The PDK used here is ASAP7 with modified .lib files: the timing, capacitance and power values were changed, while the .lef, .gds and wire RC files are unchanged. All results below are for the modified .lib, and differ from what the original PDK gives.

<file path="config.mk">
export PLATFORM = asap7
export DESIGN_NAME = seq_seek_ctrl_flat
export DESIGN_NICKNAME = d
export VERILOG_FILES = /design/src/rtl/seq_seek_ctrl_if.sv /design/src/rtl/seq_seek_ctrl.sv /design/src/flat_wrapper.sv
export SDC_FILE = /design/constraint.sdc
export NUM_CORES = 1
export LEC_CHECK = 0
export ABC_AREA = 1
export BC_NLDM_LIB_FILES = /design/modified/asap7sc7p5t_AO_RVT_FF_nldm_211120.lib /design/modified/asap7sc7p5t_INVBUF_RVT_FF_nldm_220122.lib /design/modified/asap7sc7p5t_OA_RVT_FF_nldm_211120.lib /design/modified/asap7sc7p5t_SIMPLE_RVT_FF_nldm_211120.lib /design/modified/asap7sc7p5t_SEQ_RVT_FF_nldm_220123.lib
export BUFFER_PORTS_ARGS = -buffer_cell BUFx2_ASAP7_75t_R
export CAP_MARGIN = 20
export CORE_UTILIZATION = 55
export CORNER = BC
export CTS_BUF_LIST = BUFx8_ASAP7_75t_R
export CTS_CLUSTER_DIAMETER = 40
export DETAILED_ROUTE_END_ITERATION = 7
export PLACE_DENSITY = 0.76
export SYNTH_ARGS = -nofsm -noshare
export SYNTH_HDL_FRONTEND = slang
export SYNTH_SLANG_ARGS = --single-unit
</file>
<file path="constraint.sdc">
# times in ps, capacitances in fF
create_clock -name clk -period 260 [get_ports clk]
set_input_delay 13 -clock clk [delete_from_list [all_inputs] [get_ports clk]]
set_output_delay 13 -clock clk [all_outputs]
set_load 5 [all_outputs]
</file>
<file path="src/rtl/seq_seek_ctrl_if.sv">
// Control/status bundle between the DSP-side register block and the serial pattern seeker.
interface seq_seek_ctrl_if #(
  parameter int PAT_W = 8,
  parameter int LEN_W = 4,
  parameter int CNT_W = 8,
  parameter int TO_W  = 16
);
  logic             cfg_we;
  logic [PAT_W-1:0] cfg_pat;
  logic [LEN_W-1:0] cfg_len;
  logic [CNT_W-1:0] cfg_nmatch;
  logic [TO_W-1:0]  cfg_timeout;
  logic             start;
  logic             abort;
  logic             bit_vld;
  logic             bit_in;
  logic             busy;
  logic             match;
  logic [CNT_W-1:0] match_cnt;
  logic             done;
  logic             timeout;
  logic             cfg_err;

  modport master (
    output cfg_we, cfg_pat, cfg_len, cfg_nmatch, cfg_timeout,
    output start, abort, bit_vld, bit_in,
    input  busy, match, match_cnt, done, timeout, cfg_err
  );

  modport slave (
    input  cfg_we, cfg_pat, cfg_len, cfg_nmatch, cfg_timeout,
    input  start, abort, bit_vld, bit_in,
    output busy, match, match_cnt, done, timeout, cfg_err
  );
endinterface

</file>
<file path="src/rtl/seq_seek_ctrl.sv">
// Serial pattern seeker controller: shadow config, arm/seek FSM, overlapping match counting,
// finish on match target, SEEK-cycle timeout or abort.
module seq_seek_ctrl #(
  parameter int PAT_W = 8,
  parameter int LEN_W = 4,
  parameter int CNT_W = 8,
  parameter int TO_W  = 16
) (
  input logic            clk,
  input logic            rst,
  seq_seek_ctrl_if.slave bus
);

  typedef enum logic [1:0] {IDLE, ARM, SEEK} state_t;

  localparam logic [LEN_W-1:0] PAT_LEN = LEN_W'(PAT_W);

  state_t           state, state_n;
  logic [PAT_W-1:0] sh_pat;
  logic [LEN_W-1:0] sh_len;
  logic [CNT_W-1:0] sh_nmatch;
  logic [TO_W-1:0]  sh_to;

  // Only PAT_W-1 past bits are stored; the newest bit completes the PAT_W-wide compare window.
  logic [PAT_W-2:0] hist, hist_n;
  logic [PAT_W-1:0] shifted, mask;
  logic [LEN_W-1:0] fill, fill_n;
  logic [CNT_W-1:0] cnt, cnt_n;
  logic [TO_W-1:0]  cyc, cyc_n;
  logic             match_q, match_n, done_q, done_n;
  logic             timeout_q, timeout_n, cfg_err_q, cfg_err_n;
  logic             len_ok, hit, fin_cnt, fin_to;

  assign len_ok  = (sh_len != '0) && (sh_len <= PAT_LEN);
  assign shifted = {hist, bus.bit_in};

  always_comb begin
    mask = '0;
    for (int unsigned i = 0; i < PAT_W; i++) begin
      mask[i] = (LEN_W'(i) < sh_len);
    end
  end

  always_comb begin
    state_n   = state;
    hist_n    = hist;
    fill_n    = fill;
    cnt_n     = cnt;
    cyc_n     = cyc;
    match_n   = 1'b0;
    done_n    = 1'b0;
    timeout_n = timeout_q;
    cfg_err_n = cfg_err_q;
    hit       = 1'b0;
    fin_cnt   = 1'b0;
    fin_to    = 1'b0;
    unique case (state)
      IDLE: begin
        if (bus.start) begin
          if (len_ok) begin
            state_n   = ARM;
            timeout_n = 1'b0;
            cfg_err_n = 1'b0;
          end else begin
            cfg_err_n = 1'b1;
          end
        end
      end
      ARM: begin
        if (bus.abort) begin
          state_n = IDLE;
        end else begin
          hist_n  = '0;
          fill_n  = '0;
          cnt_n   = '0;
          cyc_n   = '0;
          state_n = SEEK;
        end
      end
      SEEK: begin
        if (bus.abort) begin
          state_n = IDLE;
        end else begin
          cyc_n = cyc + 1'b1;
          if (bus.bit_vld) begin
            hist_n = shifted[PAT_W-2:0];
            if (fill != PAT_LEN) fill_n = fill + 1'b1;
            hit = (fill_n >= sh_len) && ((shifted & mask) == (sh_pat & mask));
          end
          if (hit) begin
            match_n = 1'b1;
            if (cnt != '1) cnt_n = cnt + 1'b1;
          end
          // A final match in the same cycle as timeout wins: done without the timeout flag.
          fin_cnt = hit && (sh_nmatch != '0) && (cnt_n == sh_nmatch);
          fin_to  = (sh_to != '0) && (cyc_n == sh_to);
          if (fin_cnt || fin_to) begin
            done_n  = 1'b1;
            state_n = IDLE;
            if (!fin_cnt) timeout_n = 1'b1;
          end
        end
      end
      default: state_n = IDLE;
    endcase
  end

  always_ff @(posedge clk) begin
    if (rst) begin
      state     <= IDLE;
      sh_pat    <= '0;
      sh_len    <= '0;
      sh_nmatch <= '0;
      sh_to     <= '0;
      hist      <= '0;
      fill      <= '0;
      cnt       <= '0;
      cyc       <= '0;
      match_q   <= 1'b0;
      done_q    <= 1'b0;
      timeout_q <= 1'b0;
      cfg_err_q <= 1'b0;
    end else begin
      state     <= state_n;
      hist      <= hist_n;
      fill      <= fill_n;
      cnt       <= cnt_n;
      cyc       <= cyc_n;
      match_q   <= match_n;
      done_q    <= done_n;
      timeout_q <= timeout_n;
      cfg_err_q <= cfg_err_n;
      if (bus.cfg_we && state == IDLE) begin
        sh_pat    <= bus.cfg_pat;
        sh_len    <= bus.cfg_len;
        sh_nmatch <= bus.cfg_nmatch;
        sh_to     <= bus.cfg_timeout;
      end
    end
  end

  assign bus.busy      = (state != IDLE);
  assign bus.match     = match_q;
  assign bus.match_cnt = cnt;
  assign bus.done      = done_q;
  assign bus.timeout   = timeout_q;
  assign bus.cfg_err   = cfg_err_q;

endmodule

</file>
<file path="src/flat_wrapper.sv">
// flat-port wrapper written by rule: the top's interface ports become plain ports
module seq_seek_ctrl_flat 
#(
  parameter int PAT_W = 8,
  parameter int LEN_W = 4,
  parameter int CNT_W = 8,
  parameter int TO_W  = 16
)
  (clk, rst, bus_cfg_we, bus_cfg_pat, bus_cfg_len, bus_cfg_nmatch, bus_cfg_timeout, bus_start, bus_abort, bus_bit_vld, bus_bit_in, bus_busy, bus_match, bus_match_cnt, bus_done, bus_timeout, bus_cfg_err);
  seq_seek_ctrl_if #(.PAT_W(PAT_W), .LEN_W(LEN_W), .CNT_W(CNT_W), .TO_W(TO_W)) bus_i ();
  input logic clk;
  input logic rst;
  input wire logic [$bits(bus_i.cfg_we)-1:0] bus_cfg_we;
  input wire logic [$bits(bus_i.cfg_pat)-1:0] bus_cfg_pat;
  input wire logic [$bits(bus_i.cfg_len)-1:0] bus_cfg_len;
  input wire logic [$bits(bus_i.cfg_nmatch)-1:0] bus_cfg_nmatch;
  input wire logic [$bits(bus_i.cfg_timeout)-1:0] bus_cfg_timeout;
  input wire logic [$bits(bus_i.start)-1:0] bus_start;
  input wire logic [$bits(bus_i.abort)-1:0] bus_abort;
  input wire logic [$bits(bus_i.bit_vld)-1:0] bus_bit_vld;
  input wire logic [$bits(bus_i.bit_in)-1:0] bus_bit_in;
  output wire logic [$bits(bus_i.busy)-1:0] bus_busy;
  output wire logic [$bits(bus_i.match)-1:0] bus_match;
  output wire logic [$bits(bus_i.match_cnt)-1:0] bus_match_cnt;
  output wire logic [$bits(bus_i.done)-1:0] bus_done;
  output wire logic [$bits(bus_i.timeout)-1:0] bus_timeout;
  output wire logic [$bits(bus_i.cfg_err)-1:0] bus_cfg_err;
  assign bus_i.cfg_we = bus_cfg_we;
  assign bus_i.cfg_pat = bus_cfg_pat;
  assign bus_i.cfg_len = bus_cfg_len;
  assign bus_i.cfg_nmatch = bus_cfg_nmatch;
  assign bus_i.cfg_timeout = bus_cfg_timeout;
  assign bus_i.start = bus_start;
  assign bus_i.abort = bus_abort;
  assign bus_i.bit_vld = bus_bit_vld;
  assign bus_i.bit_in = bus_bit_in;
  assign bus_busy = bus_i.busy;
  assign bus_match = bus_i.match;
  assign bus_match_cnt = bus_i.match_cnt;
  assign bus_done = bus_i.done;
  assign bus_timeout = bus_i.timeout;
  assign bus_cfg_err = bus_i.cfg_err;
  seq_seek_ctrl #(.PAT_W(PAT_W), .LEN_W(LEN_W), .CNT_W(CNT_W), .TO_W(TO_W)) u_core (.clk(clk), .rst(rst), .bus(bus_i));
endmodule
</file>
<file path="asap7_excerpts/config.mk">
# Some lines of asap7/config.mk
# The design's config.mk overrides what is set with ?=.
export DONT_USE_CELLS          = *x1p*_ASAP7* *xp*_ASAP7*
export DONT_USE_CELLS          += SDF* ICG*
export PLACE_DENSITY ?= 0.60
export MIN_ROUTING_LAYER       ?= M2
export MIN_CLK_ROUTING_LAYER   ?= M4
export MAX_ROUTING_LAYER       ?= M7
</file>
<file path="asap7_excerpts/tech.lef">
# Some lines of asap7/lef/asap7_tech_1x_201209.lef
LAYER M1
  TYPE ROUTING ;
  DIRECTION VERTICAL ;
  PITCH 0.036 ;
  WIDTH 0.018 ;
END M1
LAYER M2
  TYPE ROUTING ;
  DIRECTION HORIZONTAL ;
  WIDTH 0.018 ;
  PITCH 0.045 0.036 ;
END M2
LAYER M3
  TYPE ROUTING ;
  DIRECTION VERTICAL ;
  PITCH 0.036 ;
  WIDTH 0.018 ;
END M3
LAYER M4
  TYPE ROUTING ;
  DIRECTION HORIZONTAL ;
  PITCH 0.048 ;
  WIDTH 0.024 ;
END M4
LAYER M5
  TYPE ROUTING ;
  DIRECTION VERTICAL ;
  PITCH 0.048 ;
  WIDTH 0.024 ;
END M5
LAYER M6
  TYPE ROUTING ;
  DIRECTION HORIZONTAL ;
  PITCH 0.064 ;
  WIDTH 0.032 ;
END M6
LAYER M7
  TYPE ROUTING ;
  DIRECTION VERTICAL ;
  PITCH 0.064 ;
  WIDTH 0.032 ;
  TYPE ROUTING ;
  DIRECTION VERTICAL ;
END M7
# Some lines of asap7/lef/asap7sc7p5t_28_R_1x_220121a.lef
SITE asap7sc7p5t
  CLASS CORE ;
  SIZE 0.054 BY 0.270 ;
END asap7sc7p5t
</file>
<file path="asap7_excerpts/setRC.tcl">
# Some lines of asap7/setRC.tcl
# kohm/um and fF/um, for estimates until the routed wires are extracted.
set_layer_rc -layer M2 -resistance 4.62311E-02 -capacitance 1.84542E-01
set_layer_rc -layer M3 -resistance 3.63251E-02 -capacitance 1.53955E-01
set_layer_rc -layer M4 -resistance 2.03083E-02 -capacitance 1.89434E-01
set_layer_rc -layer M5 -resistance 1.93005E-02 -capacitance 1.71593E-01
set_layer_rc -layer M6 -resistance 1.18619E-02 -capacitance 1.76146E-01
set_layer_rc -layer M7 -resistance 1.25311E-02 -capacitance 1.47030E-01
set_wire_rc -signal -resistance 3.23151E-02 -capacitance 1.73323E-01
set_wire_rc -clock -resistance 5.13971E-02 -capacitance 1.44549E-01
</file>
<file path="asap7_excerpts/modified/cells.lib">
/* Modified .lib (not the original ASAP7 values) */
/* Excerpt of the modified library that the flow read. Cells: for some kinds of gate, the type with
   the most total area after synthesis of the first run. It also covers part of the worst setup path
   after layout of the first run. Some of that path's arcs have their delay table, with only the
   index points near the path's slews and loads. Where several tables fit an arc's edges, the
   slowest sets its delay; tables that set no delay on this path are left out. The other tables are
   samples, cut to their first index points. Units and nominal conditions, the same in each file,
   are given once. Other cells, attributes and tables are omitted. */
/* /design/modified/asap7sc7p5t_AO_RVT_FF_nldm_211120.lib (modified) */
library (asap7sc7p5t_AO_RVT_FF_nldm_211120) {
  delay_model : table_lookup;
  capacitive_load_unit (1,ff);
  leakage_power_unit : "1pW";
  time_unit : "1ps";
  voltage_unit : "1V";
  nom_voltage : 0.77;
  lu_table_template (delay_template_7x7_x1) {
    variable_1 : input_net_transition;
    variable_2 : total_output_net_capacitance;
  }
  cell (AO21x1_ASAP7_75t_R) {
    area : 0.08748;
    leakage_power () {
      value : 50.0292;
    }
    pin (Y) {
      direction : output;
      function : "(A1 * A2) + (B)";
    }
    pin (A1) {
      direction : input;
      capacitance : 0.651008;
      rise_capacitance : 0.651008;
      fall_capacitance : 0.642177;
    }
    pin (A2) {
      direction : input;
      capacitance : 0.665882;
      rise_capacitance : 0.665882;
      fall_capacitance : 0.665701;
    }
    pin (B) {
      direction : input;
      capacitance : 0.666186;
      rise_capacitance : 0.658159;
      fall_capacitance : 0.666186;
    }
  }
  cell (AOI211x1_ASAP7_75t_R) {
    area : 0.17496;
    pin (Y) {
      direction : output;
      function : "(!A1 * !B * !C) + (!A2 * !B * !C)";
      timing () {
        related_pin : "C";
        timing_sense : negative_unate;
        timing_type : combinational;
        when : "(!A1 * A2 * !B)";
        cell_rise (delay_template_7x7_x1) {
          index_1 ("5, 10, 20");
          index_2 ("2.88, 5.76");
          values ( \
            "11.2291, 18.431", \
            "12.1175, 19.3501", \
            "14.0183, 21.221" \
          );
        }
      }
    }
    pin (A1) {
      direction : input;
      capacitance : 0.961558;
      rise_capacitance : 0.952455;
      fall_capacitance : 0.961558;
    }
    pin (A2) {
      direction : input;
      capacitance : 1.04685;
      rise_capacitance : 1.03025;
      fall_capacitance : 1.04685;
    }
    pin (B) {
      direction : input;
      capacitance : 1.02383;
      rise_capacitance : 1.0067;
      fall_capacitance : 1.02383;
    }
    pin (C) {
      direction : input;
      capacitance : 1.11266;
      rise_capacitance : 1.11266;
      fall_capacitance : 1.11093;
    }
  }
}
/* /design/modified/asap7sc7p5t_INVBUF_RVT_FF_nldm_220122.lib (modified) */
library (asap7sc7p5t_INVBUF_RVT_FF_nldm_211120) {
  lu_table_template (delay_template_7x7_x1) {
    variable_1 : input_net_transition;
    variable_2 : total_output_net_capacitance;
  }
  power_lut_template (power_template_7x7_x1) {
    variable_1 : input_transition_time;
    variable_2 : total_output_net_capacitance;
  }
  cell (BUFx2_ASAP7_75t_R) {
    area : 0.0729;
    leakage_power () {
      value : 67.8433;
    }
    pin (Y) {
      direction : output;
      function : "A";
      timing () {
        related_pin : "A";
        timing_sense : positive_unate;
        timing_type : combinational;
        cell_rise (delay_template_7x7_x1) {
          index_1 ("5, 10");
          index_2 ("1.44, 2.88");
          values ( \
            "7.82813, 9.23894", \
            "8.76875, 10.176" \
          );
        }
      }
    }
    pin (A) {
      direction : input;
      capacitance : 0.55396;
      rise_capacitance : 0.55396;
      fall_capacitance : 0.553638;
    }
  }
  cell (INVx1_ASAP7_75t_R) {
    area : 0.04374;
    leakage_power () {
      value : 29.0284;
    }
    pin (Y) {
      direction : output;
      function : "!A";
      timing () {
        related_pin : "A";
        timing_sense : negative_unate;
        timing_type : combinational;
        cell_fall (delay_template_7x7_x1) {
          index_1 ("40, 80, 160");
          index_2 ("0.72, 1.44, 2.88");
          values ( \
            "6.91975, 9.63236, 13.8338", \
            "8.58851, 12.2285, 17.7755", \
            "10.3924, 15.2476, 22.6905" \
          );
        }
      }
      internal_power () {
        related_pin : "A";
        rise_power (power_template_7x7_x1) {
          index_1 ("5, 10, 20");
          index_2 ("0.72, 1.44");
          values ( \
            "0.167042, 0.172038", \
            "0.160833, 0.163839", \
            "0.163002, 0.164177" \
          );
        }
      }
    }
    pin (A) {
      direction : input;
      capacitance : 0.622182;
      rise_capacitance : 0.622147;
      fall_capacitance : 0.622182;
    }
  }
}
/* /design/modified/asap7sc7p5t_OA_RVT_FF_nldm_211120.lib (modified) */
library (asap7sc7p5t_OA_RVT_FF_nldm_211120) {
  lu_table_template (delay_template_7x7_x1) {
    variable_1 : input_net_transition;
    variable_2 : total_output_net_capacitance;
  }
  power_lut_template (power_template_7x7_x1) {
    variable_1 : input_transition_time;
    variable_2 : total_output_net_capacitance;
  }
  cell (OA21x2_ASAP7_75t_R) {
    area : 0.10206;
    pin (Y) {
      direction : output;
      function : "(A1 * B) + (A2 * B)";
      timing () {
        related_pin : "A1";
        timing_sense : positive_unate;
        timing_type : combinational;
        cell_rise (delay_template_7x7_x1) {
          index_1 ("5, 10, 20");
          index_2 ("1.44, 2.88");
          values ( \
            "10.8883, 12.65", \
            "11.9057, 13.6678", \
            "13.8563, 15.6003" \
          );
        }
      }
    }
    pin (A1) {
      direction : input;
      capacitance : 0.488502;
      rise_capacitance : 0.481995;
      fall_capacitance : 0.488502;
    }
    pin (A2) {
      direction : input;
      capacitance : 0.512307;
      rise_capacitance : 0.512307;
      fall_capacitance : 0.512253;
    }
    pin (B) {
      direction : input;
      capacitance : 0.502694;
      rise_capacitance : 0.502694;
      fall_capacitance : 0.497109;
    }
  }
  cell (OAI21x1_ASAP7_75t_R) {
    area : 0.11664;
    leakage_power () {
      value : 78.7542;
    }
    pin (Y) {
      direction : output;
      function : "(!A1 * !A2) + (!B)";
      internal_power () {
        related_pin : "B";
        when : "(!A1 * A2)";
        rise_power (power_template_7x7_x1) {
          index_1 ("5, 10, 20");
          index_2 ("0.72, 1.44");
          values ( \
            "0.439364, 0.44786", \
            "0.429186, 0.434312", \
            "0.429308, 0.433198" \
          );
        }
      }
    }
    pin (A1) {
      direction : input;
      capacitance : 0.978976;
      rise_capacitance : 0.978976;
      fall_capacitance : 0.967687;
    }
    pin (A2) {
      direction : input;
      capacitance : 0.852347;
      rise_capacitance : 0.851312;
      fall_capacitance : 0.852347;
    }
    pin (B) {
      direction : input;
      capacitance : 1.08932;
      rise_capacitance : 1.08883;
      fall_capacitance : 1.08932;
    }
  }
}
/* /design/modified/asap7sc7p5t_SIMPLE_RVT_FF_nldm_211120.lib (modified) */
library (asap7sc7p5t_SIMPLE_RVT_FF_nldm_250407) {
  lu_table_template (delay_template_7x7) {
    variable_1 : input_net_transition;
    variable_2 : total_output_net_capacitance;
  }
  cell (AND3x1_ASAP7_75t_R) {
    area : 0.08748;
    cell_leakage_power : 39.979;
    leakage_power () {
      value : 39.979;
    }
    pin (Y) {
      direction : output;
      function : "(A * B * C)";
      timing () {
        related_pin : "C";
        timing_sense : positive_unate;
        timing_type : combinational;
        cell_rise (delay_template_7x7) {
          index_1 ("5, 10, 20");
          index_2 ("0.72, 1.44, 2.88");
          values ( \
            "10.7947, 12.4358, 15.2406", \
            "11.2165, 12.8547, 15.6611", \
            "11.9716, 13.6153, 16.4293" \
          );
        }
      }
    }
    pin (A) {
      direction : input;
      capacitance : 0.672922;
      rise_capacitance : 0.671995;
      fall_capacitance : 0.672922;
    }
    pin (B) {
      direction : input;
      capacitance : 0.63082;
      rise_capacitance : 0.63082;
      fall_capacitance : 0.619314;
    }
    pin (C) {
      direction : input;
      capacitance : 0.66478;
      rise_capacitance : 0.66478;
      fall_capacitance : 0.652482;
    }
  }
  cell (NAND2x1_ASAP7_75t_R) {
    area : 0.08748;
    cell_leakage_power : 92.739;
    leakage_power () {
      value : 92.739;
    }
    pin (Y) {
      direction : output;
      function : "(!A) + (!B)";
      timing () {
        related_pin : "A";
        timing_sense : negative_unate;
        timing_type : combinational;
        cell_rise (delay_template_7x7) {
          index_1 ("5, 10");
          index_2 ("0.72, 1.44");
          values ( \
            "8.60798, 10.8305", \
            "10.4273, 12.6631" \
          );
        }
      }
    }
    pin (A) {
      direction : input;
      capacitance : 1.01424;
      rise_capacitance : 1.01424;
      fall_capacitance : 0.982591;
    }
    pin (B) {
      direction : input;
      capacitance : 1.01572;
      rise_capacitance : 1.0142;
      fall_capacitance : 1.01572;
    }
  }
  cell (NOR2x1_ASAP7_75t_R) {
    area : 0.08748;
    cell_leakage_power : 29.8174;
    leakage_power () {
      value : 29.8174;
    }
    pin (Y) {
      direction : output;
      function : "(!A * !B)";
      timing () {
        related_pin : "A";
        timing_sense : negative_unate;
        timing_type : combinational;
        cell_rise (delay_template_7x7) {
          index_1 ("5, 10, 20");
          index_2 ("0.72, 1.44, 2.88");
          values ( \
            "7.55087, 9.65316, 13.765", \
            "8.90717, 11.0766, 15.2089", \
            "10.6545, 13.241, 17.8328" \
          );
        }
      }
    }
    pin (A) {
      direction : input;
      capacitance : 0.926024;
      rise_capacitance : 0.894838;
      fall_capacitance : 0.926024;
    }
    pin (B) {
      direction : input;
      capacitance : 0.938561;
      rise_capacitance : 0.938561;
      fall_capacitance : 0.936895;
    }
  }
  cell (OR2x2_ASAP7_75t_R) {
    area : 0.08748;
    cell_leakage_power : 66.2154;
    leakage_power () {
      value : 66.2154;
    }
    pin (Y) {
      direction : output;
      function : "(A) + (B)";
      timing () {
        related_pin : "A";
        timing_sense : positive_unate;
        timing_type : combinational;
        cell_rise (delay_template_7x7) {
          index_1 ("5, 10");
          index_2 ("1.44, 2.88, 5.76");
          values ( \
            "13.141, 15.3079, 19.1278", \
            "14.5768, 16.7381, 20.5651" \
          );
        }
      }
    }
    pin (A) {
      direction : input;
      capacitance : 0.459295;
      rise_capacitance : 0.449209;
      fall_capacitance : 0.459295;
    }
    pin (B) {
      direction : input;
      capacitance : 0.457634;
      rise_capacitance : 0.457634;
      fall_capacitance : 0.457177;
    }
  }
  cell (XOR2x2_ASAP7_75t_R) {
    area : 0.16038;
    cell_leakage_power : 173.492;
    leakage_power () {
      value : 173.492;
    }
    pin (Y) {
      direction : output;
      function : "(A * !B) + (!A * B)";
      timing () {
        related_pin : "A";
        timing_sense : non_unate;
        timing_type : combinational;
        cell_rise (delay_template_7x7) {
          index_1 ("10, 20, 40");
          index_2 ("1.44, 2.88, 5.76");
          values ( \
            "20.7183, 22.902, 26.6127", \
            "22.8704, 25.056, 28.769", \
            "26.0525, 28.2208, 31.9243" \
          );
        }
      }
    }
    pin (A) {
      direction : input;
      capacitance : 1.01574;
      rise_capacitance : 0.937093;
      fall_capacitance : 1.01574;
    }
    pin (B) {
      direction : input;
      capacitance : 1.10337;
      rise_capacitance : 1.10337;
      fall_capacitance : 1.0967;
    }
  }
}
/* /design/modified/asap7sc7p5t_SEQ_RVT_FF_nldm_220123.lib (modified) */
library (asap7sc7p5t_SEQ_RVT_FF_nldm_220123) {
  lu_table_template (delay_template_7x7) {
    variable_1 : input_net_transition;
    variable_2 : total_output_net_capacitance;
  }
  power_lut_template (passive_power_template_7x1) {
    variable_1 : input_transition_time;
  }
  cell (DFFHQNx1_ASAP7_75t_R) {
    area : 0.2916;
    leakage_power () {
      value : 158.233;
    }
    pin (QN) {
      direction : output;
      function : "IQN";
      timing () {
        related_pin : "CLK";
        timing_sense : non_unate;
        timing_type : rising_edge;
        cell_rise (delay_template_7x7) {
          index_1 ("5, 10");
          index_2 ("2.88, 5.76, 11.52");
          values ( \
            "31.049, 37.7041, 49.3537", \
            "32.1727, 38.8428, 50.5019" \
          );
        }
      }
    }
    pin (CLK) {
      direction : input;
      capacitance : 0.428048;
      rise_capacitance : 0.424308;
      fall_capacitance : 0.428048;
      internal_power () {
        when : "(!D * !QN)";
        fall_power (passive_power_template_7x1) {
          index_1 ("5, 10");
          values ( \
            "0.861327, 0.854374" \
          );
        }
      }
    }
    pin (D) {
      direction : input;
      capacitance : 0.509507;
      rise_capacitance : 0.509507;
      fall_capacitance : 0.50779;
    }
    ff (IQN,IQNN) {
      clocked_on : "CLK";
      next_state : "!D";
    }
  }
}
</file>
# results with the modified .lib
Cells and area after synthesis of the first run, for the excerpt's cell types.
Instances and area: DFFHQNx1 (number 77, area 22.453 um^2); OAI21x1 (number 85, area 9.914 um^2); INVx1 (number 147, area 6.430 um^2); AO21x1 (number 60, area 5.249 um^2); AND3x1 (number 43, area 3.762 um^2); XOR2x2 (number 15, area 2.406 um^2); NOR2x1 (number 22, area 1.925 um^2); BUFx2 (number 26, area 1.895 um^2); OA21x2 (number 15, area 1.531 um^2); NAND2x1 (number 13, area 1.137 um^2); AOI211x1 (number 2, area 0.350 um^2); OR2x2 (number 1, area 0.087 um^2); other types (25) (number 154, area 17.583 um^2); all cells (number 660, area 74.722 um^2).

Cell delays on the worst setup path of the routed design of the first run. With extracted wires. A load is pins plus wire; the timer also models wire resistance, so a delay can differ from the table's value at that load.

Path type: register -> register. Clock arrival at the launching flip-flop: 24.3 ps.

Arc by arc: DFFHQNx1 (pins CLK->QN, edges rise->rise, input wire delay 0.0 ps, input slew 8.0 ps, load 8.32 fF, arc delay 43.1 ps); INVx1 (pins A->Y, edges rise->fall, input wire delay 1.2 ps, input slew 42.9 ps, load 2.36 fF, arc delay 12.5 ps); OAI21x1 (pins B->Y, edges fall->rise, input wire delay 0.1 ps, input slew 16.1 ps, load 0.55 fF, arc delay 4.5 ps); OA21x2 (pins A1->Y, edges rise->rise, input wire delay 0.0 ps, input slew 8.8 ps, load 1.19 fF, arc delay 11.3 ps); OAI21x1 (pins B->Y, edges rise->fall, input wire delay 0.1 ps, input slew 5.5 ps, load 1.20 fF, arc delay 5.2 ps); AOI211x1 (pins C->Y, edges fall->rise, input wire delay 0.1 ps, input slew 6.8 ps, load 4.68 fF, arc delay 15.9 ps); AND2x4 (pins B->Y, edges rise->rise, input wire delay 0.3 ps, input slew 31.3 ps, load 10.35 fF, arc delay 15.7 ps); OAI21x1 (pins B->Y, edges rise->fall, input wire delay 0.6 ps, input slew 13.8 ps, load 10.03 fF, arc delay 17.8 ps); OAI21x1 (pins A2->Y, edges fall->rise, input wire delay 1.5 ps, input slew 36.6 ps, load 1.57 fF, arc delay 10.9 ps); XOR2x2 (pins A->Y, edges rise->rise, input wire delay 0.1 ps, input slew 13.3 ps, load 1.47 fF, arc delay 21.4 ps); AND2x2 (pins B->Y, edges rise->rise, input wire delay 0.1 ps, input slew 7.6 ps, load 0.73 fF, arc delay 8.9 ps); AND3x1 (pins C->Y, edges rise->rise, input wire delay 0.1 ps, input slew 3.9 ps, load 1.13 fF, arc delay 11.6 ps); OAI21x1 (pins A1->Y, edges rise->fall, input wire delay 0.1 ps, input slew 7.2 ps, load 1.39 fF, arc delay 5.2 ps); INVx2 (pins A->Y, edges fall->rise, input wire delay 0.1 ps, input slew 10.5 ps, load 0.63 fF, arc delay 3.8 ps).

Arrival: 216.5 ps. Required time: 276.6 ps. Slack: 60.1 ps.

# results with the modified .lib
==> results by group, run 1 <==
Logic synthesis
  – Top FF cell, synth: DFFHQNx1
  – Mapped Area: 74.72 sq um
  – Yosys Warn Count: 1
  – Sequential-to-total area share from yosys stat: 30.05%
  – Mapped Avg Cell Area: 0.1132 sq um
  – Count of cell types in the netlist: 37
  – Syn Inst Count: 660
  – Share of synthesized registers carrying an async set or reset: 0%
  – Yosys reg bits: 77
  – Syn_nets: around 700

GRT
  – Vias in the first global route: 5123
  – M4 usage: 2.580%
  – Busiest layer in global routing: M2
  – GRT M2 Usage: 23.54%
  – Global-route wire length before repair: ~2400 microns
  – Total track usage: 9.952%
  – M3 usage: 19.54%
  – Largest net degree at the start of global routing: 57
  – Total gr overflow: 0

Finish
  – Most common cell after layout, fill and taps aside: INVx1
  – Area Overhead vs Synth: 9.015%
  – # nets final: 743
  – Finished Core Util: 61.87%
  – Proportion of layout cells with a drive suffix above 1: 25.67%
  – Most frequent cells in the layout: INVx1, OAI21x1, DFFHQNx1, AO21x1, BUFx2
  – Ant. Diodes: 0

Detailed routing
  – DRC violations left: 0
  – Detailed Route Iter0 Violations: 110
  – Vias/cell: 6.887
  – Routed WL per cell: 1.812 microns
  – Vias: 5434
  – DR pass1 iterations: 4
  – Post-route ant nets: 0
  – Routed wire length: 1430 microns

Power
  – P per Cell Area: 15100 nW/um^2
  – Tot Pwr: 1.230 mW
  – Leakage Power: roughly 44 nW
  – Maximum vdd drop: 0.004748 V

Clock tree
  – Num CTS Buffers: 9
  – Clock transition at path regs: between 8 and 9 ps
  – Worst-Skew Late Latency: 25 ps
  – Clock sinks: 77
  – H-tree levels: 3
  – Root Buffer: BUFx8
  – Worst-case clock buffer depth: 2
  – CTS tree: built

Critical path
  – Crit-path max FO: 12
  – CP delay by family, top: compound AO/OA/AOI/OAI gates
  – CP most frequent cell: OAI21x1
  – CP max stage delay: 43 ps
  – R2r setup slk: 60 ps
  – Worst r2r path cells: 13
  – CP max stage cell: DFFHQNx1
  – Worst setup SP type: register
  – CP arrival: 217 ps
  – Data required time of the worst path: 277 ps
  – R2R Path End: u_core.bus.done
  – Worst Path Buf+Inv: 2
  – Crit-path cells: INVx1 > OAI21x1 > OA21x2 > OAI21x1 > AOI211x1 > AND2x4 > OAI21x1 > OAI21x1 > XOR2x2 > AND2x2 > AND3x1 > OAI21x1 > INVx2
  – Critical path class: reg2reg
  – CP endpoint kind: register
  – R2R Path Start: u_core.sh_len[3]

STA
  – Skew final: around 2.2 ps
  – Max Clock Freq: 5002 MHz
  – Worst slew pin tran: 122.7 ps
  – Setup TNS: 0 ps
  – Final WS setup: around 60 ps
  – Final hold vios: 0
  – RSZ-0062 raised after global routing: false
  – Tmin final: roughly 200 ps
  – Final setup viols: 0
  – Period utilisation layout: 76.89%
  – Min Hold Slack: 0.9426 ps
  – Max-slew violation count: 0
  – Slew margin rel.: 61.67%

Hold path
  – Hold WC Path Type: in2reg
  – Hold Crit Start: bus_cfg_timeout[5]
  – Hold Path Depth: 4
  – End of the worst hold path: u_core.sh_to[5]

Place
  – GPL Wtd Cong: 0.5696
  – Pre-CTS setup slack: roughly 60 ps
  – DP HPWL: between 1000 and 1500 microns
  – PortBufs: 55

Flow run
  – Max-Cap Viols: 0

Die
  – Row Count: 42
  – Ports: 56
  – Starting Density: 56.76%
  – Die ar.: 186.5 sq um
  – Width of the die: 13.66 microns
  – Die Height: 13.66 microns
  – Core Area: roughly 130 sq um

Status
  – Status: completed
routing by layer:
layer  vias up  routed length (microns)  share of wire (%)
M1        2231                        -                  -
M2        2880                      581                 41
M5           0                       39                2.7
M7           -                        0                  0
M6           0                        0                  0
M4          36                      127                8.9
M3         287                      681                 48
through the flow:
step                      area [sq um]  instances
after detailed placement         79.11        772
after floorplan                  74.72        660
final                            81.46        789
after global placement           79.11        772
after CTS                        81.46        789
after global routing             81.46        789
area by class of cell:
cell class | count | area [sq um]
inverters | 156 | 6.969
fillers | 714 | 50.20
multi-input cells | 396 | 42.82
clock inverters | 6 | 0.5249
flip-flops and latches | 77 | 22.45
repair buffers | 60 | 4.491
clock buffers | 10 | 1.750
well taps | 84 | 2.449
where the power goes:
part           switching [mW]  internal, mW
registers              0.0348         0.576
logic                   0.155         0.138
clock network           0.162         0.164
total                   0.352         0.878
flip-flops by register name, summed over array words and instances (netlist names):
signal                count
u_core.sh_nmatch          8
u_core.hist               7
u_core.sh_len             4
u_core.bus.match_cnt      8
u_core.bus.done           1
u_core.bus.match          1
u_core.state              2
u_core.sh_pat             8
u_core.fill               4
u_core.cyc               16
u_core.sh_to             16
u_core.bus.cfg_err        1
u_core.bus.timeout        1
worst reg2reg max path: cells and delay by family (launching register included):
family / cells / stage delay (ps)
simple gates: 3 / 37
compound gates: 7 / 73
flops: 1 / 43
buf+inv: 2 / 18
xor+xnor: 1 / 22
cell families (layout without fill, tap and decap cells):
family          Yosys count  in the layout  synth area share (%)
compound gates          220            220                 32.33
buf+inv                 187            232                 12.64
simple gates            144            144                 17.97
flops                    77             77                 30.05
xor+xnor                 32             32                 7.005
what timing repair did:
action,in CTS,in global routing
endpoints found under the setup margin,0,0
hold buffers,1,0
setup buffers,0,0
hold endpoints to repair,1,0
gates resized for setup,0,0
cells in the mapped netlist (all sizes together), types with 4 or more instances:
master,number,share of area [%]
OA211,6,0.94
OA21,15,2.0
AOI21,20,3.1
AND4,16,2.2
XOR2,21,4.6
BUF,31,3.3
XNOR2,11,2.4
OAI21,85,13
AND2,40,4.8
NAND2,15,1.9
INV,156,9.3
AND3,48,6.1
AO21,60,7.0
AO32,20,3.1
NOR2,22,2.6
AO22,4,0.70
DFFHQN,77,30
worst max path at each step:
| stage | slack, ps | cells after the start | startpoint | end |
|---|---|---|---|---|
| floorplan | 85 | 12 | u_core.bus.match_cnt[0] | u_core.bus.done |
| global placement | 65 | 13 | u_core.sh_len[3] | u_core.bus.done |
| detailed placement | 61 | 13 | u_core.sh_len[3] | u_core.bus.done |
| CTS | 62 | 13 | u_core.sh_len[3] | u_core.bus.done |
| global route | 55 | 13 | u_core.sh_len[3] | u_core.bus.done |
| finish | 60 | 13 | u_core.sh_len[3] | u_core.bus.done |
No activity file was read; power rests on OpenSTA's default activity.
==> inputs of run 2 (changes only) <==
- PLACE_DENSITY: 0.76 -> 0.79
- clock period: 260 -> 180 ps (I/O delays scaled with it)
# results with the modified .lib
==> results by group, run 2 (synthesized netlist as in run 1, its figures left out) <==
Die
  – Row Count: 42 (unchanged)
  – Starting Density: 56.76% (unchanged)
  – Die ar.: 186.5 sq um (unchanged)
  – Core Area: 131.7 sq um (unchanged)
  – Die Height: 13.66 microns (unchanged)
  – Ports: 56 (unchanged)
  – Width of the die: 13.66 microns (unchanged)

STA
  – Final hold vios: 0 (unchanged)
  – Tmin final: 177.7 ps (-22.20 ps)
  – Skew final: 2.112 ps (-0.1247 ps)
  – Setup TNS: 0 ps (unchanged)
  – Min Hold Slack: 3.210 ps (+2.267 ps)
  – Slew margin rel.: 73.06% (+11 points)
  – Worst slew pin tran: 86.21 ps (-36.45 ps)
  – RSZ-0062 raised after global routing: true
  – Max Clock Freq: 5627 MHz (+12%)
  – Period utilisation layout: 98.74% (+22 points)
  – Final setup viols: 0 (unchanged)
  – Max-slew violation count: 0 (unchanged)

Finish
  – Layout fillers: 661 (-7.4%)
  – Finished Core Util: 66.74% (+4.9 points)
  – Proportion of layout cells with a drive suffix above 1: 32.95% (+7.3 points)
  – Final non-filler cell total: 864 (+9.5%)
  – Largest registers: u_core.cyc: 16 flops, u_core.sh_to: 16 flops
  – Area Overhead vs Synth: 17.60%
  – Most common cell after layout, fill and taps aside: INVx1
  – Ant. Diodes: 0 (unchanged)
  – Most frequent cells in the layout: INVx1, BUFx2, OAI21x1, DFFHQNx1, AO21x1
  – # nets final: 818 (+10%)

Critical path
  – Critical path class: reg2reg
  – Data required time of the worst path: 197 ps (-79 ps)
  – Crit-path cells: BUFx3 > INVx3 > AND3x4 > XOR2x2 > AOI21x1 > NAND2x2 > BUFx6f > AND3x1 > OAI21x1 > AOI22x1 > AND2x2 > AND3x1 > OAI21x1 > INVx2
  – CP max stage delay: 27 ps (-16 ps)
  – Worst setup SP type: register
  – CP max stage cell: DFFHQNx1
  – Worst Path Buf+Inv: 4 (+2)
  – CP delay by family, top: simple AND/OR/NAND/NOR gates
  – Crit-path max FO: 10 (-2)
  – CP arrival: 195 ps (-22 ps)
  – CP endpoint kind: register

Clock tree
  – Worst-case clock buffer depth: 2 (unchanged)
  – Root Buffer: BUFx8
  – CTS tree: built
  – Worst-Skew Late Latency: 25 ps (about the same)
  – H-tree levels: 3 (unchanged)
  – Num CTS Buffers: 9 (unchanged)
  – Clock transition at path regs: 8 ps (about the same)
  – Clock sinks: 77 (unchanged)

Detailed routing
  – Vias: 5836 (+7.4%)
  – DRC violations left: 0 (unchanged)
  – Routed wire length: 1524 microns (+6.6%)
  – Post-route ant nets: 0 (unchanged)
  – Detailed Route Iter0 Violations: 155 (+41%)
  – Detail Route M3 WL: 760 microns (+12%)
  – M2 WL: 580 microns (-0.17%)
  – DR pass1 iterations: 4 (unchanged)
  – Routed WL per cell: 1.764 microns (-2.7%)
  – Vias/cell: 6.755 (-1.9%)
  – M4 WL post-DR: 137 microns (+7.9%)

Power
  – P per Cell Area: 20710 nW/um^2 (+37%)
  – Maximum vdd drop: 0.007594 V (+60%)
  – Leakage Power: 48.99 nW (+11%)
  – Tot Pwr: 1.820 mW (+48%)

Hold path
  – Hold WC Path Type: in2reg

GRT
  – Total track usage: 10.58% (+0.63 points)
  – Vias in the first global route: 5538 (+8.1%)
  – Largest net degree at the start of global routing: 57 (unchanged)
  – Total gr overflow: 0 (unchanged)
  – Global-route wire length before repair: 2524 microns (+6.8%)

Status
  – Status: completed

Place
  – PortBufs: 55 (unchanged)
  – GPL Wtd Cong: 0.5774 (+1.4%)
  – DP HPWL: 1178 microns (+4.1%)
  – Cells after DPL: 805 (+4.3%)

Flow run
  – Max-Cap Viols: 0 (unchanged)
## run 2: stage by stage
stage	setup WS [ps]	cell area (sq um)
5_1_grt	-0.9996	87.87
6_report	2.277	87.87
4_1_cts	4.055	87.36
3_5_place_dp	2.209	82.17
3_3_place_gp	5.892	82.17
2_1_floorplan	4.978	74.72
## run 2: worst paths after layout
| kind | from | end | slack (ps) | depth (start not counted) |
|---|---|---|---|---|
| hold reg to reg | u_core.bus.timeout | u_core.bus.timeout | 25 | 1 |
| setup reg to reg | u_core.fill[1] | u_core.bus.done | 2 | 14 |
| setup / recovery | u_core.fill[1] | u_core.bus.done | 2 | 14 |
| hold / removal | rst | u_core.cyc[15] | 3 | 3 |
## run 2: worst min-delay path, cell delays in order
cell	delay, ps
BUFx2	6
BUFx2	10
NOR2x1	9
## run 2: power by group
group	switching (mW)	leakage (nW)	internal (mW)
Sequential	0.0458	13.2	0.832
Clock	0.246	1.50	0.221
Combinational	0.241	34.3	0.234
## run 2: layer usage
layer	up-vias	part of all wire [%]	track usage, %
M4	50	9.0	2.908
M7	-	0	0
M1	2382	-	-
M3	305	50	21.63
M2	3097	38	24.05
M5	2	3.0	2.765
M6	0	0	0
## run 2: area by class of cell
cell class,instances,area [sq um],area share [%]
multi-input combinational,396,42.88,48.80
sequential,77,22.47,25.57
timing repair buffer,135,10.69,12.16
inverter,156,6.969,7.931
tap,84,2.449,2.787
clock buffer,9,1.575,1.792
clock inverter,7,0.8456,0.9623
## run 2: what timing repair did
| item | in CTS | in global routing |
|---|---|---|
| setup buffers | 0 | 5 |
| endpoints found under the setup margin | 0 | 3 |
| resized for setup | 0 | 2 |
| hold buffers | 38 | 0 |
| endpoints found under the hold margin | 40 | 0 |
==> inputs of run 3 (changes only) <==
- PLACE_DENSITY: 0.79 -> 0.76
- SLEW_MARGIN: unset -> 30
- clock period: 180 -> 210 ps (I/O delays scaled with it)
# results with the modified .lib
==> results by group, run 3 (synthesized netlist as in run 1, its figures left out) <==
Place
  – PortBufs: 55 (unchanged)
  – GPL Wtd Cong: 0.5587 (-3.2%)
  – DP HPWL: 1144 microns (-2.9%)

GRT
  – M3 usage: 19.64% (-2.0 points)
  – Vias in the first global route: 5344 (-3.5%)
  – Largest net degree at the start of global routing: 43 (-25%)
  – Total gr overflow: 0 (unchanged)
  – Busiest layer in global routing: M2
  – GRT M2 Usage: 24.24% (+0.19 points)
  – Total track usage: 10.15% (-0.43 points)
  – Global-route wire length before repair: 2421 microns (-4.1%)
  – M4 usage: 2.755% (-0.15 points)

STA
  – Min Hold Slack: 0.5849 ps (-2.625 ps)
  – RSZ-0062 raised after global routing: false
  – Final setup viols: 0 (unchanged)
  – Skew final: 1.596 ps (-0.5153 ps)
  – Setup TNS: 0 ps (unchanged)
  – Worst slew pin tran: 91.13 ps (+4.914 ps)
  – Slew margin rel.: 71.52% (-1.5 points)
  – Tmin final: 193.4 ps (+15.72 ps)
  – Final hold vios: 0 (unchanged)
  – Period utilisation layout: 92.12% (-6.6 points)
  – Max Clock Freq: 5169 MHz (-8.1%)
  – Max-slew violation count: 0 (unchanged)

Finish
  – Proportion of layout cells with a drive suffix above 1: 29.62% (-3.3 points)
  – Area Overhead vs Synth: 13.09%
  – # nets final: 784 (-4.2%)
  – Register area: 22.45 sq um (about the same)
  – Ant. Diodes: 0 (unchanged)
  – Layout fillers: 717 (+8.5%)
  – Most frequent cells in the layout: INVx1, BUFx2, OAI21x1, DFFHQNx1, AO21x1
  – Area of the multi-input gates: 42.82 sq um (-0.14%)
  – Largest registers: u_core.cyc: 16 flops, u_core.sh_to: 16 flops
  – Most common cell after layout, fill and taps aside: INVx1

Die
  – Die ar.: 186.5 sq um (unchanged)
  – Row Count: 42 (unchanged)
  – Starting Density: 56.76% (unchanged)
  – Width of the die: 13.66 microns (unchanged)
  – Ports: 56 (unchanged)
  – Core Area: 131.7 sq um (unchanged)
  – Die Height: 13.66 microns (unchanged)

Critical path
  – CP delay by family, top: simple AND/OR/NAND/NOR gates
  – Crit-path cells: INVx3 > AND3x4 > XOR2x1 > OAI21x1 > AND2x2 > AND2x4 > OAI21x1 > BUFx3 > AND2x2 > OAI21x1 > AOI22x1 > NAND2x2 > OAI21x1 > AOI21x1
  – CP arrival: 210 ps (+15 ps)
  – Data required time of the worst path: 226 ps (+29 ps)
  – Worst setup SP type: register
  – CP max stage delay: 36 ps (+10 ps)
  – Worst Path Buf+Inv: 2 (-2)
  – CP most frequent cell: OAI21x1
  – Crit-path max FO: 12 (+2)
  – CP max stage cell: DFFHQNx1
  – CP endpoint kind: register
  – Critical path class: reg2reg

Clock tree
  – Root Buffer: BUFx8
  – Worst-Skew Late Latency: 24 ps (about the same)
  – CTS tree: built
  – Clock transition at path regs: 8 ps (about the same)
  – Setup bufs post-CTS: 0 (unchanged)
  – Worst-case clock buffer depth: 2 (unchanged)
  – Num CTS Buffers: 9 (unchanged)
  – Post_cts resized: 0 (unchanged)
  – Hold buffers post-CTS: 34 (-11%)
  – H-tree levels: 3 (unchanged)
  – Clock sinks: 77 (unchanged)

Detailed routing
  – DR pass1 iterations: 4 (unchanged)
  – DRC violations left: 0 (unchanged)
  – Post-route ant nets: 0 (unchanged)
  – Detailed Route Iter0 Violations: 163 (+5.2%)
  – Routed WL per cell: 1.764 microns (about the same)
  – Routed wire length: 1464 microns (-3.9%)
  – Vias/cell: 6.766 (+0.17%)
  – Vias: 5616 (-3.8%)

Status
  – Status: completed

Power
  – P per Cell Area: 18110 nW/um^2 (-13%)
  – Leakage Power: 45.73 nW (-6.6%)
  – Maximum vdd drop: 0.005733 V (-25%)

Flow run
  – Max-Cap Viols: 0 (unchanged)

Hold path
  – Hold WC Path Type: in2reg
run 3: path summary, 6_finish.rpt:
check                           start            endpoint  slack (ps)  depth (start not counted)
setup / recovery       u_core.fill[1]  u_core.bus.timeout          17                         14
hold / removal    bus_cfg_timeout[14]    u_core.sh_to[14]         0.6                          4
setup reg to reg       u_core.fill[1]  u_core.bus.timeout          17                         14
hold reg to reg    u_core.bus.timeout  u_core.bus.timeout          25                          1
run 3: area by class of cell:
| cell class | count | area share [%] |
|---|---|---|
| clock buffers | 10 | 2.070 |
| repair buffers | 101 | 8.989 |
| well taps | 84 | 2.899 |
| clock inverters | 6 | 0.5521 |
| inverters | 156 | 8.247 |
| multi-input cells | 396 | 50.67 |
| flip-flops and latches | 77 | 26.57 |
run 3: stage by stage:
step                      worst slack, ps  instance area [sq um]  utilization (%)  cells  power [mW]
final                               16.56                  84.51            64.19    830       1.530
after global routing                10.01                  84.51            64.19    830       1.572
after CTS                           18.24                  84.51            64.19    830       1.535
after detailed placement            16.97                  79.81            60.62    780       1.137
after global placement              21.66                  79.81            60.62    780       1.132
after floorplan                     34.98                  74.72                -    660       1.086
run 3: power breakdown:
group / switching (mW) / internal [mW]
Clock: 0.193 / 0.200
Sequential: 0.0413 / 0.714
Combinational: 0.199 / 0.184
Total: 0.433 / 1.10
run 3: worst min-delay path, cell delays in order:
cell     delay (ps)
BUFx2             7
OAI21x1           5
AO21x1            7
INVx1             3
run 3: per-layer routing:
| layer | share of wire, % | wire length, microns |
|---|---|---|
| M6 | 0 | 0 |
| M7 | 0 | 0 |
| M5 | 2.6 | 38 |
| M3 | 47 | 695 |
| M2 | 40 | 582 |
| M4 | 10 | 147 |
